==> src/rtl/uart_command_sequencer.sv <==
// Assembles command + address bytes from the UART RX stream into valid/ready sensor requests.
// Optional inter-byte timeout is built only when UART_CMD_TIMEOUT_EN is defined.
module uart_command_sequencer #(
    parameter int unsigned TIMEOUT_CYCLES = 1000000,
    parameter int unsigned MAX_ADDRESS    = 31
) (
    input  logic       clock,
    input  logic       reset,
    input  logic       has_data,
    input  logic [7:0] data_received,
    input  logic       request_ready,
    output logic       request_valid,
    output logic [7:0] request_command,
    output logic [7:0] request_address,
    output logic       busy,
    output logic       frame_error,
    output logic       overrun
);

    localparam int unsigned TIMER_W = 24;

    typedef enum logic [1:0] {
        WAIT_COMMAND = 2'd0,
        WAIT_ADDRESS = 2'd1,
        ISSUE        = 2'd2
    } state_e;

    state_e     state_q, state_d;
    logic       valid_q, valid_d;
    logic [7:0] cmd_q, cmd_d;
    logic [7:0] addr_q, addr_d;
    logic       busy_q, busy_d;
    logic       frame_error_q, frame_error_d;
    logic       overrun_q, overrun_d;
    logic       addr_ok_c;
    logic       timeout_c;

    assign addr_ok_c = (32'(data_received) <= 32'(MAX_ADDRESS));

`ifdef UART_CMD_TIMEOUT_EN
    localparam logic [TIMER_W-1:0] TIMER_LAST = TIMER_W'(TIMEOUT_CYCLES - 1);

    logic [TIMER_W-1:0] timer_q, timer_d;

    // Timer runs only while waiting for the address; a byte in the last cycle wins.
    always_comb begin
        timer_d = timer_q;
        if (state_q != WAIT_ADDRESS) begin
            timer_d = '0;
        end else if (!has_data) begin
            timer_d = timer_q + TIMER_W'(1);
        end
    end

    assign timeout_c = (state_q == WAIT_ADDRESS) && !has_data && (timer_q == TIMER_LAST);

    always_ff @(posedge clock) begin
        if (reset) begin
            timer_q <= '0;
        end else begin
            timer_q <= timer_d;
        end
    end
`else
    logic unused_timeout;
    assign unused_timeout = ^TIMER_W'(TIMEOUT_CYCLES);
    assign timeout_c      = 1'b0;
`endif

    // State register and registered outputs.
    always_ff @(posedge clock) begin
        if (reset) begin
            state_q       <= WAIT_COMMAND;
            valid_q       <= 1'b0;
            cmd_q         <= 8'h00;
            addr_q        <= 8'h00;
            busy_q        <= 1'b0;
            frame_error_q <= 1'b0;
            overrun_q     <= 1'b0;
        end else begin
            state_q       <= state_d;
            valid_q       <= valid_d;
            cmd_q         <= cmd_d;
            addr_q        <= addr_d;
            busy_q        <= busy_d;
            frame_error_q <= frame_error_d;
            overrun_q     <= overrun_d;
        end
    end

    // Next-state logic.
    always_comb begin
        state_d = state_q;
        unique case (state_q)
            WAIT_COMMAND: begin
                if (has_data) begin
                    state_d = WAIT_ADDRESS;
                end
            end
            WAIT_ADDRESS: begin
                if (has_data) begin
                    state_d = addr_ok_c ? ISSUE : WAIT_COMMAND;
                end else if (timeout_c) begin
                    state_d = WAIT_COMMAND;
                end
            end
            ISSUE: begin
                if (request_ready) begin
                    state_d = WAIT_COMMAND;
                end
            end
            default: state_d = WAIT_COMMAND;
        endcase
    end

    // Output next values; status flags follow the state being entered.
    always_comb begin
        cmd_d         = cmd_q;
        addr_d        = addr_q;
        frame_error_d = 1'b0;
        overrun_d     = 1'b0;
        valid_d       = (state_d == ISSUE);
        busy_d        = (state_d != WAIT_COMMAND);
        unique case (state_q)
            WAIT_COMMAND: begin
                if (has_data) begin
                    cmd_d = data_received;
                end
            end
            WAIT_ADDRESS: begin
                if (has_data && addr_ok_c) begin
                    addr_d = data_received;
                end
                frame_error_d = (has_data && !addr_ok_c) || timeout_c;
            end
            ISSUE: begin
                overrun_d = has_data;
            end
            default: ;
        endcase
    end

    assign request_valid   = valid_q;
    assign request_command = cmd_q;
    assign request_address = addr_q;
    assign busy            = busy_q;
    assign frame_error     = frame_error_q;
    assign overrun         = overrun_q;

endmodule

==> config.mk <==
export PLATFORM = asap7
export DESIGN_NAME = uart_command_sequencer
export DESIGN_NICKNAME = d
export VERILOG_FILES = /design/src/rtl/uart_command_sequencer.sv
export SDC_FILE = /design/constraint.sdc
export NUM_CORES = 1
export LEC_CHECK = 0
export ABC_CLOCK_PERIOD_IN_PS = 641
export BUFFER_PORTS_ARGS = -buffer_cell BUFx4_ASAP7_75t_R
export CORE_MARGIN = 2
export CORE_UTILIZATION = 40
export CORNER = WC
export CTS_CLUSTER_SIZE = 40
export DETAILED_ROUTE_END_ITERATION = 10
export GPL_TIMING_DRIVEN = 0
export PLACE_DENSITY = 0.65
export SLEW_MARGIN = 25
export SYNTH_ARGS = -nofsm -noshare
export SYNTH_HDL_FRONTEND = slang
export SYNTH_SLANG_ARGS = --single-unit
==> constraint.sdc <==
# times in ps, capacitances in fF
create_clock -name clock -period 641 [get_ports clock]
set_clock_uncertainty 15 [all_clocks]
set_input_delay 128.2 -clock clock [delete_from_list [all_inputs] [get_ports clock]]
set_output_delay 128.2 -clock clock [all_outputs]
set_load 10 [all_outputs]
# Word-level counts from Yosys, hierarchy flattened
# Index checks and enable logic that the tools add are counted.
[word_totals]
word_cells = 27
ff_bits = 22
out_inout_bits = 20
input_bits = 12
[op_classes]
bitwise = 2
eq_ne = 3
reduce_logical = 9
magnitude_cmp = 1
mux = 5
[ops]
columns = ["op", "count"]
rows = [
  ["<= comparator 8 x 5 -> 1 bit, second input constant", 1],
  ["2-to-1 mux 2 bit", 4],
  ["one-hot mux 2 bit (3 select lines)", 1],
  ["equality test 2 bit, second input constant", 2],
  ["AND reduction 2 bit", 2],
  ["OR reduction 2 bit", 2],
  ["equality test 2 x 1 -> 1 bit, second input constant", 1],
  ["logical AND 1 bit", 2],
  ["logical NOT 2 bit", 1],
  ["inverter 1 bit", 2],
  ["nonzero test 2 bit", 1],
  ["logical NOT 1 bit", 1],
]

# Longest topological paths before layout
# Gate-level depths: netlist of the first run.
[depth]
ltp_word = 5
ltp_mapped = 6

# Least setup slack after synthesis of the first run
# No wires, ideal clock.
[synth_timing]
path_type = "input port to flip-flop"
startpoint = "input port data_received[7]"
endpoint = "register addr_q[0], in the netlist request_address[0]"
stages = 4
t_arrival_ps = 336.9
setup_ps = 7.9
slack_ps = 281.2
path_buffers = 1
path_cell_list = "OR3x2 OR4x1 OA211x2 BUFx6f"
[synth_via]
elab_chain_len = 3
[synth_lines]
columns = ["element", "line_no", "rtl"]
rows = [
  ["start: declaration", "10", "input logic [7:0] data_received,"],
  ["<= comparator 8 x 5 -> 1 bit", "38", "assign addr_ok_c = (32'(data_received) <= 32'(MAX_ADDRESS));"],
  ["logical AND 1 bit", "131", "if (has_data && addr_ok_c) begin"],
  ["AND reduction 2 bit (no line)", "-", ""],
  ["end signal: assignment", "84", "addr_q <= addr_d;"],
  ["end: declaration", "31", "logic [7:0] addr_q, addr_d;"],
]
# Every way passes these cells.
# A chain may end at the register's enable or synchronous reset.

==> impl_metrics.ini, run 1 <==
[grt]
grt_max_degree = 13
grtUsageTotal_pct = 3.40
first_global_vias = 911
grt_pass1_wl_um = 426
gr-total-overflow = 0

[clock_network]
cts-root-buf = BUFx2
post-cts-setup-buffers = 0
cts_buffers = 3
h-tree-depth = 1
holdBufCountCts = 0
clock_latency_ps = 71
clock_sinks = 21
cts_resized = 0
cts_tree = built
clkTransAtPathRegs_ps = 58
clock_path_buffers = 2

[sta]
hold_violations = 0
fin_ws_ps = 223
setup-tns-final_ps = 0
setup_violations = 0
maxSlewHeadroom_pct = 72.9
rsz0062_at_grt = no
fmax_mhz = 2390
final_max_slew_viol_count = 0
period_share_pct = 65.3
worstMarginPinSlew_ps = 86.7
fin_crit_ps = 418

[critical_path]
crit_path_end_kind = output port
cp_max_fo = 7
startpoint_type = flip-flop
arrival_ps = 275
slowest_delay_ps = 91
cp.required_ps = 498
critPathSlowestCell = DFFHQNx1
crit_type = reg -> out
path_cells = BUFx6f, INVx1, BUFx4

[route]
drtIter0Drc = 26
wl_m2_um = 109
firstDrtPassIters = 2
wirelength_um = 261
wire_per_inst_um = 1.45
ant_nets = 0
via_per_inst = 5.17
wl_m4_um = 16
num_vias = 930
dr_wl_m3_um = 116
drc = 0

[synthesis]
yosysUniqueCellTypes = 18
syn_nets = 116
avgSynthCellArea_um2 = 0.134
ys_seq_elements = 21
yosysWarnings = 1
netlist_area_um2 = 13.9
syn-instance-count = 104
synth.yosys.seq_area_share_pct = 44.0

[floorplan]
fp.coreArea_um2 = 33.1
dieWidth_um = 9.90
dieArea_um2 = 98.0
top_level_ports = 32
fp.dieH_um = 9.90
rows = 21
start_util_pct = 42.1

[placed_design]
io_buffers = 30
hpwl_um = 215
pre_cts_slack_ps = 235
place_congestion = 0.495

[final_layout]
fin_nets = 151
final_common_cell = BUFx4
n_antenna_cell = 0
area_growth_syn_to_layout_pct = 33.8
final_cell_mix = BUFx4 (30), INVx1 (22), DFFHQNx1 (21)
drive_above_1_share_pct = 50.0

[power]
power.leakage_nw = 283
irDropWorstVdd_mv = 2.11
power_density_nw_per_um2 = 3770

[status]
status = complete, no violations

[job]
cap_violations = 0

[worst_hold_path]
hold_class = in -> reg
[layout make-up]
| class | instances | area (µm²) |
|---|---|---|
| tap | 42 | 1.22 |
| buffer | 18 | 2.04 |
| clock buffer | 4 | 0.423 |
| sequential | 21 | 6.12 |
| inverter | 22 | 0.962 |
| multi-input combinational | 43 | 4.80 |
| fill | 193 | 14.4 |
| timing repair buffer | 30 | 3.06 |
[worst paths after layout]
kind | endpoint | from | cells after the start | slack (ps)
worst max-delay path | request_valid | state_q[1]$_SDFF_PP0_ | 3 | 223
worst min-delay path | state_q[1]$_SDFF_PP0_ | reset | 2 | 55
worst max register to register | request_address[4]$_SDFFE_PP0P_ | state_q[0]$_SDFF_PP0_ | 4 | 316
worst min register to register | request_address[5]$_SDFFE_PP0P_ | request_address[5]$_SDFFE_PP0P_ | 2 | 73
[kinds of logic (layout without fill, tap and decap cells)]
| logic type | Yosys count | in the layout | share of synthesized area (%) |
|---|---|---|---|
| AO/OA/AOI/OAI | 16 | 16 | 13.8 |
| flip-flops | 21 | 21 | 44.0 |
| buffers and inverters | 40 | 74 | 21.6 |
| XOR/XNOR | 1 | 1 | 1.15 |
| AND/OR/NAND/NOR | 26 | 26 | 19.5 |
[power by group]
group          leakage, nW  switching, mW  total [mW]  internal (mW)
registers             56.1        0.00101      0.0335         0.0324
clock network         7.07        0.00954      0.0185        0.00891
logic                  220         0.0101      0.0184        0.00801
total                  283         0.0207      0.0703         0.0493
[through the flow]
| step | total power [mW] | utilization (%) | instance area [µm²] | std cells | hold WS [ps] |
|---|---|---|---|---|---|
| after global placement | 0.0532 | 55.1 | 18.2 | 176 | 73.6 |
| final | 0.0703 | 56.3 | 18.6 | 180 | 55.2 |
| after global routing | 0.0726 | 56.3 | 18.6 | 180 | 48.2 |
| after CTS | 0.0709 | 56.3 | 18.6 | 180 | 53.6 |
| after floorplan | 0.0484 | - | 13.9 | 104 | 97.4 |
| after detailed placement | 0.0533 | 55.1 | 18.2 | 176 | 73.6 |
[layer usage]
layer	vias to the layer above	share of wire [%]	global-route usage [%]
M7	-	0	0
M6	0	0	0
M5	0	7.7	2.13
M4	23	6.1	1.56
M3	48	44	6.18
M2	468	42	6.92
M1	391	-	-
[cells in the mapped netlist]
cell | n | area share [%]
INVx1 | 22 | 6.9
DFFHQNx1 | 21 | 44
OA211x2 | 13 | 11
BUFx6f | 10 | 10
BUFx2 | 8 | 4.2
NAND2x1 | 8 | 5.0
AND3x1 | 6 | 3.8
OR4x1 | 5 | 3.7
OR3x1 | 2 | 1.3
AND4x1 | 1 | 0.73
AOI211x1 | 1 | 1.3
AOI21x1 | 1 | 0.84
NAND2x2 | 1 | 1.0
NAND3x2 | 1 | 2.1
NOR3x1 | 1 | 1.2
OAI21x1 | 1 | 0.84
OR3x2 | 1 | 0.73
XNOR2x2 | 1 | 1.2
[registers in the layout, summed over array words and instances, names as in the netlist]
signal and flops:
overrun 1, busy 1, frame_error 1, request_address 8
state_q 2, request_command 8
[critical path: cells and delay by family (launching register included)]
kind | cells | cell delay [ps]
buf+inv | 3 | 112
flops | 1 | 91
No activity file was read; power rests on OpenSTA's default activity.
==> run 2, diff against run 1 <==
Settings changed: ABC_CLOCK_PERIOD_IN_PS 641 to 375, PLACE_DENSITY 0.65 to 0.68.
Clock period 641 ps to 375 ps, I/O delays scaled along.
==> run 2 against run 1 <==
Non-clock buffer count up 1. Global-route usage down 0.091 points. Die area unchanged. Sequential cell count unchanged. Register-to-register slack worse by 270 ps. Wire length down 1.5%. Combinational power up 71%. Cell area up 0.39%. Via count down 1.6%. Highest routed layer unchanged.
==> impl_metrics.ini, run 2 (synthesized netlist as in run 1, its figures left out) <==
[status]
status = complete, no violations

[placed_design]
place_inst = 176
pre_cts_slack_ps = 21.6
io_buffers = 30
hpwl_um = 216
place_congestion = 0.512

[sta]
period_share_pct = 96.7
fmax_mhz = 2760
fin_ws_ps = 12.2
setup-tns-final_ps = 0
maxSlewHeadroom_pct = 72.3
final_max_slew_viol_count = 0
hold_ws_ps = 11.4
worstMarginPinSlew_ps = 88.5
rsz0062_at_grt = no
hold_violations = 0
setup_violations = 0
fin_crit_ps = 363

[route]
wirelength_um = 257
ant_nets = 0
via_per_inst = 5.06
num_vias = 915
wire_per_inst_um = 1.42
firstDrtPassIters = 2
drtIter0Drc = 21
drc = 0

[final_layout]
drive_above_1_share_pct = 50.4
final_cell_mix = BUFx4 (30), INVx1 (22), DFFHQNx1 (21)
nFillCells = 184
area_growth_syn_to_layout_pct = 34.3
n_antenna_cell = 0
final_core_util_pct = 56.6
fin_nets = 152
final_common_cell = BUFx4
finalNonFillerCells = 181

[power]
internal-power_mw = 0.0844
clockPowerShare_pct = 25.9
comb_power_share_pct = 26.3
power.leakage_nw = 284
power_density_nw_per_um2 = 6390
power.switching_mw = 0.0349
netSwitchingFraction_pct = 29.2
seq_power_share_pct = 47.8
irDropWorstVdd_mv = 4.68

[floorplan]
dieWidth_um = 9.90
top_level_ports = 32
rows = 21
dieArea_um2 = 98.0
fp.coreArea_um2 = 33.1
start_util_pct = 42.1
fp.dieH_um = 9.90

[clock_network]
cts-root-buf = BUFx2
clkTransAtPathRegs_ps = 56
post-cts-setup-buffers = 0
cts_tree = built
clock_sinks = 21
clock_path_buffers = 2
cts_buffers = 3
h-tree-depth = 1
clock_latency_ps = 70

[grt]
grtUsageTotal_pct = 3.31
first_global_vias = 897
grt_pass1_wl_um = 421
grt_max_degree = 13
gr-total-overflow = 0

[critical_path]
reg2regPathDepth = 6
arrival_ps = 273
crit_type = reg -> out
cp.required_ps = 285
cp_max_fo = 7
crit_path_end_kind = output port
startpoint_type = flip-flop

[job]
cap_violations = 0

[worst_hold_path]
worstHoldPathCells = 2
hold_class = in -> reg
==> run 2: power by group through the flow <==
| stage | registers (mW) | logic [mW] | clock network [mW] |
|---|---|---|---|
| final | 0.0572 | 0.0314 | 0.0310 |
| after global routing | 0.0574 | 0.0327 | 0.0333 |
| after CTS | 0.0572 | 0.0317 | 0.0312 |
| after detailed placement | 0.0594 | 0.0316 | 0 |
| after global placement | 0.0594 | 0.0314 | 0 |
| after floorplan | 0.0592 | 0.0234 | 0 |
==> run 2: path summary, 6_finish.rpt <==
check | from | to | slack (ps)
worst max-delay path | state_q[1]$_SDFF_PP0_ | request_valid | 12
worst min-delay path | has_data | overrun$_SDFF_PP0_ | 11
worst max register to register | state_q[1]$_SDFF_PP0_ | request_command[3]$_SDFFE_PP0P_ | 49
worst min register to register | request_address[6]$_SDFFE_PP0P_ | request_address[6]$_SDFFE_PP0P_ | 72
==> run 2: metal layers <==
metal | routed length, µm | global-route usage [%] | part of all wire, %
M6 | 0 | 0 | 0
M4 | 20 | 2.09 | 7.8
M3 | 114 | 6.24 | 44
M5 | 21 | 1.71 | 8.2
M2 | 101 | 6.28 | 39
M7 | 0 | 0 | 0
==> run 2: critical path, stage by stage, from the launching register on <==
cell and delay, ps:
DFFHQNx1 90, BUFx6f 40, INVx1 19, BUFx4 53
==> run 2: layout make-up <==
type                    count  area, µm²  area share, %
well taps                  42       1.22           6.55
multi-input cells          43       4.80           25.6
plain buffers              18       2.04           10.9
clock buffers               4      0.423           2.26
inverters                  22      0.962           5.14
flip-flops and latches     21       6.12           32.7
repair buffers             31       3.13           16.8
==> run 2: metrics by stage <==
step | area (µm²) | total power [mW]
final | 18.7 | 0.120
after global routing | 18.7 | 0.123
after CTS | 18.6 | 0.120
after detailed placement | 18.2 | 0.0910
after global placement | 18.2 | 0.0908
after floorplan | 13.9 | 0.0826
==> run 2: timing repair <==
action	in CTS	in global routing
hold buffers	0	1
hold endpoints to repair	0	1
gates resized for setup	0	0
==> run 3, diff against run 2 <==
Settings changed: CORE_MARGIN 2 to 2.5, CORE_UTILIZATION 40 to 46, CTS_CLUSTER_SIZE 40 to unset, PLACE_DENSITY 0.68 to 0.76.
==> run 3 against run 2 <==
Worst setup slack better by 0.93 ps. Cell count down 2.8%. Die area up 13%. Fmax up 0.26%. Hold slack worse by 5.3 ps. Global-route usage down 0.18 points. Cell area down 1.7%. Critical path depth unchanged. Clock power down 23%. Non-clock buffer count down 1. Wire length up 8.6%. First-iteration DRC count down 62%. Critical path type unchanged. Critical endpoint unchanged.
==> impl_metrics.ini, run 3 (synthesized netlist as in run 1, its figures left out) <==
[floorplan]
fp.coreArea_um2 = 28.0
start_util_pct = 49.8
dieArea_um2 = 110
dieWidth_um = 10.5
fp.dieH_um = 10.5
top_level_ports = 32
rows = 19

[clock_network]
holdBufCountCts = 0
cts_buffers = 3
cts_resized = 0
cts_tree = built
cts-root-buf = BUFx2
clock_path_buffers = 2
clock_sinks = 21
clkTransAtPathRegs_ps = 53
h-tree-depth = 1
clock_latency_ps = 68
post-cts-setup-buffers = 0

[critical_path]
r2r_end = request_command[2]$_SDFFE_PP0P_
reg2regPathDepth = 6
cp_max_fo = 7
arrival_ps = 272
cp.required_ps = 285
startpoint_type = flip-flop
crit_type = reg -> out
rrSetupSlack_ps = 50
timing.rr.start = state_q[1]$_SDFF_PP0_
crit_path_end_kind = output port

[power]
power.switching_mw = 0.0346
internal-power_mw = 0.0775
power_density_nw_per_um2 = 6120
irDropWorstVdd_mv = 2.98
power.leakage_nw = 280
netSwitchingFraction_pct = 30.8
seq_power_share_pct = 50.8
clockPowerShare_pct = 21.3
comb_power_share_pct = 27.9

[final_layout]
n_antenna_cell = 0
final_common_cell = BUFx4
drive_above_1_share_pct = 50.0
final_cell_mix = BUFx4 (30), INVx1 (22), DFFHQNx1 (21)
fin_nets = 151
area_growth_syn_to_layout_pct = 32.0

[grt]
grtUsageTotal_pct = 3.13
first_global_vias = 904
gr-total-overflow = 0
grt_max_degree = 12
grt_pass1_wl_um = 436

[route]
drtIter0Drc = 8
wl_m4_um = 36
firstDrtPassIters = 2
wire_per_inst_um = 1.59
dr_wl_m3_um = 114
via_per_inst = 5.31
wl_m2_um = 98
wirelength_um = 279
drc = 0
ant_nets = 0
num_vias = 935
routed.top_layer = M5

[placed_design]
pre_cts_slack_ps = 23.0
place_congestion = 0.464
hpwl_um = 230
io_buffers = 30

[worst_hold_path]
worstHoldPathCells = 2
hp-start = reset
hold_class = in -> reg
hold_path_end = state_q[1]$_SDFF_PP0_

[sta]
period_share_pct = 96.5
fin_crit_ps = 362
maxSlewHeadroom_pct = 73.4
hold_violations = 0
fin_ws_ps = 13.1
final_max_slew_viol_count = 0
fmax_mhz = 2760
setup_violations = 0
rsz0062_at_grt = no
setup-tns-final_ps = 0
worstMarginPinSlew_ps = 85.1

[status]
status = complete, no violations

[job]
cap_violations = 0
## run 3: worst max-delay path by stage
stage / startpoint / end / slack (ps) / cells after the start
6_report: state_q[1]$_SDFF_PP0_ / request_valid / 13 / 3
5_1_grt: state_q[1]$_SDFF_PP0_ / request_valid / 3 / 3
4_1_cts: state_q[1]$_SDFF_PP0_ / request_valid / 11 / 3
3_5_place_dp: data_received[7] / request_address[1]$_SDFFE_PP0P_ / 23 / 5
3_3_place_gp: data_received[7] / request_address[4]$_SDFFE_PP0P_ / 22 / 5
2_1_floorplan: state_q[0]$_SDFF_PP0_ / request_address[4]$_SDFFE_PP0P_ / 64 / 4
## run 3: layer usage
layer / vias to the layer above / global-route usage (%)
M1: 391 / -
M2: 476 / 5.64
M3: 46 / 5.19
M4: 22 / 2.69
M5: 0 / 2.13
M6: 0 / 0
M7: - / 0
## run 3: power groups by stage
stage / Clock (mW) / Sequential (mW) / Combinational, mW
after floorplan: 0 / 0.0592 / 0.0234
after global placement: 0 / 0.0594 / 0.0314
after detailed placement: 0 / 0.0594 / 0.0316
after CTS: 0.0243 / 0.0572 / 0.0317
after global routing: 0.0257 / 0.0574 / 0.0326
final: 0.0239 / 0.0572 / 0.0313
## run 3: critical path, cell delays in order (launching register included)
cell,delay [ps]
DFFHQNx1,89
BUFx6f,40
INVx1,19
BUFx4,53
## run 3: per-stage QoR
step	instance area, µm²	instances	hold slack [ps]	power (mW)	utilization [%]
after floorplan	13.9	104	51.3	0.0826	-
after global placement	18.1	172	72.4	0.0908	64.7
after detailed placement	18.1	172	72.7	0.0910	64.7
after CTS	18.4	176	4.09	0.113	65.7
after global routing	18.4	176	2.53	0.116	65.7
final	18.4	176	6.03	0.112	65.7
## run 3: layout make-up
type	count	area, µm²
Fill cell	164	9.59
Timing Repair Buffer	30	3.06
Tap cell	38	1.11
Clock buffer	4	0.292
Buffer	18	2.04
Inverter	22	0.962
Multi-Input combinational cell	43	4.80
Sequential cell	21	6.12
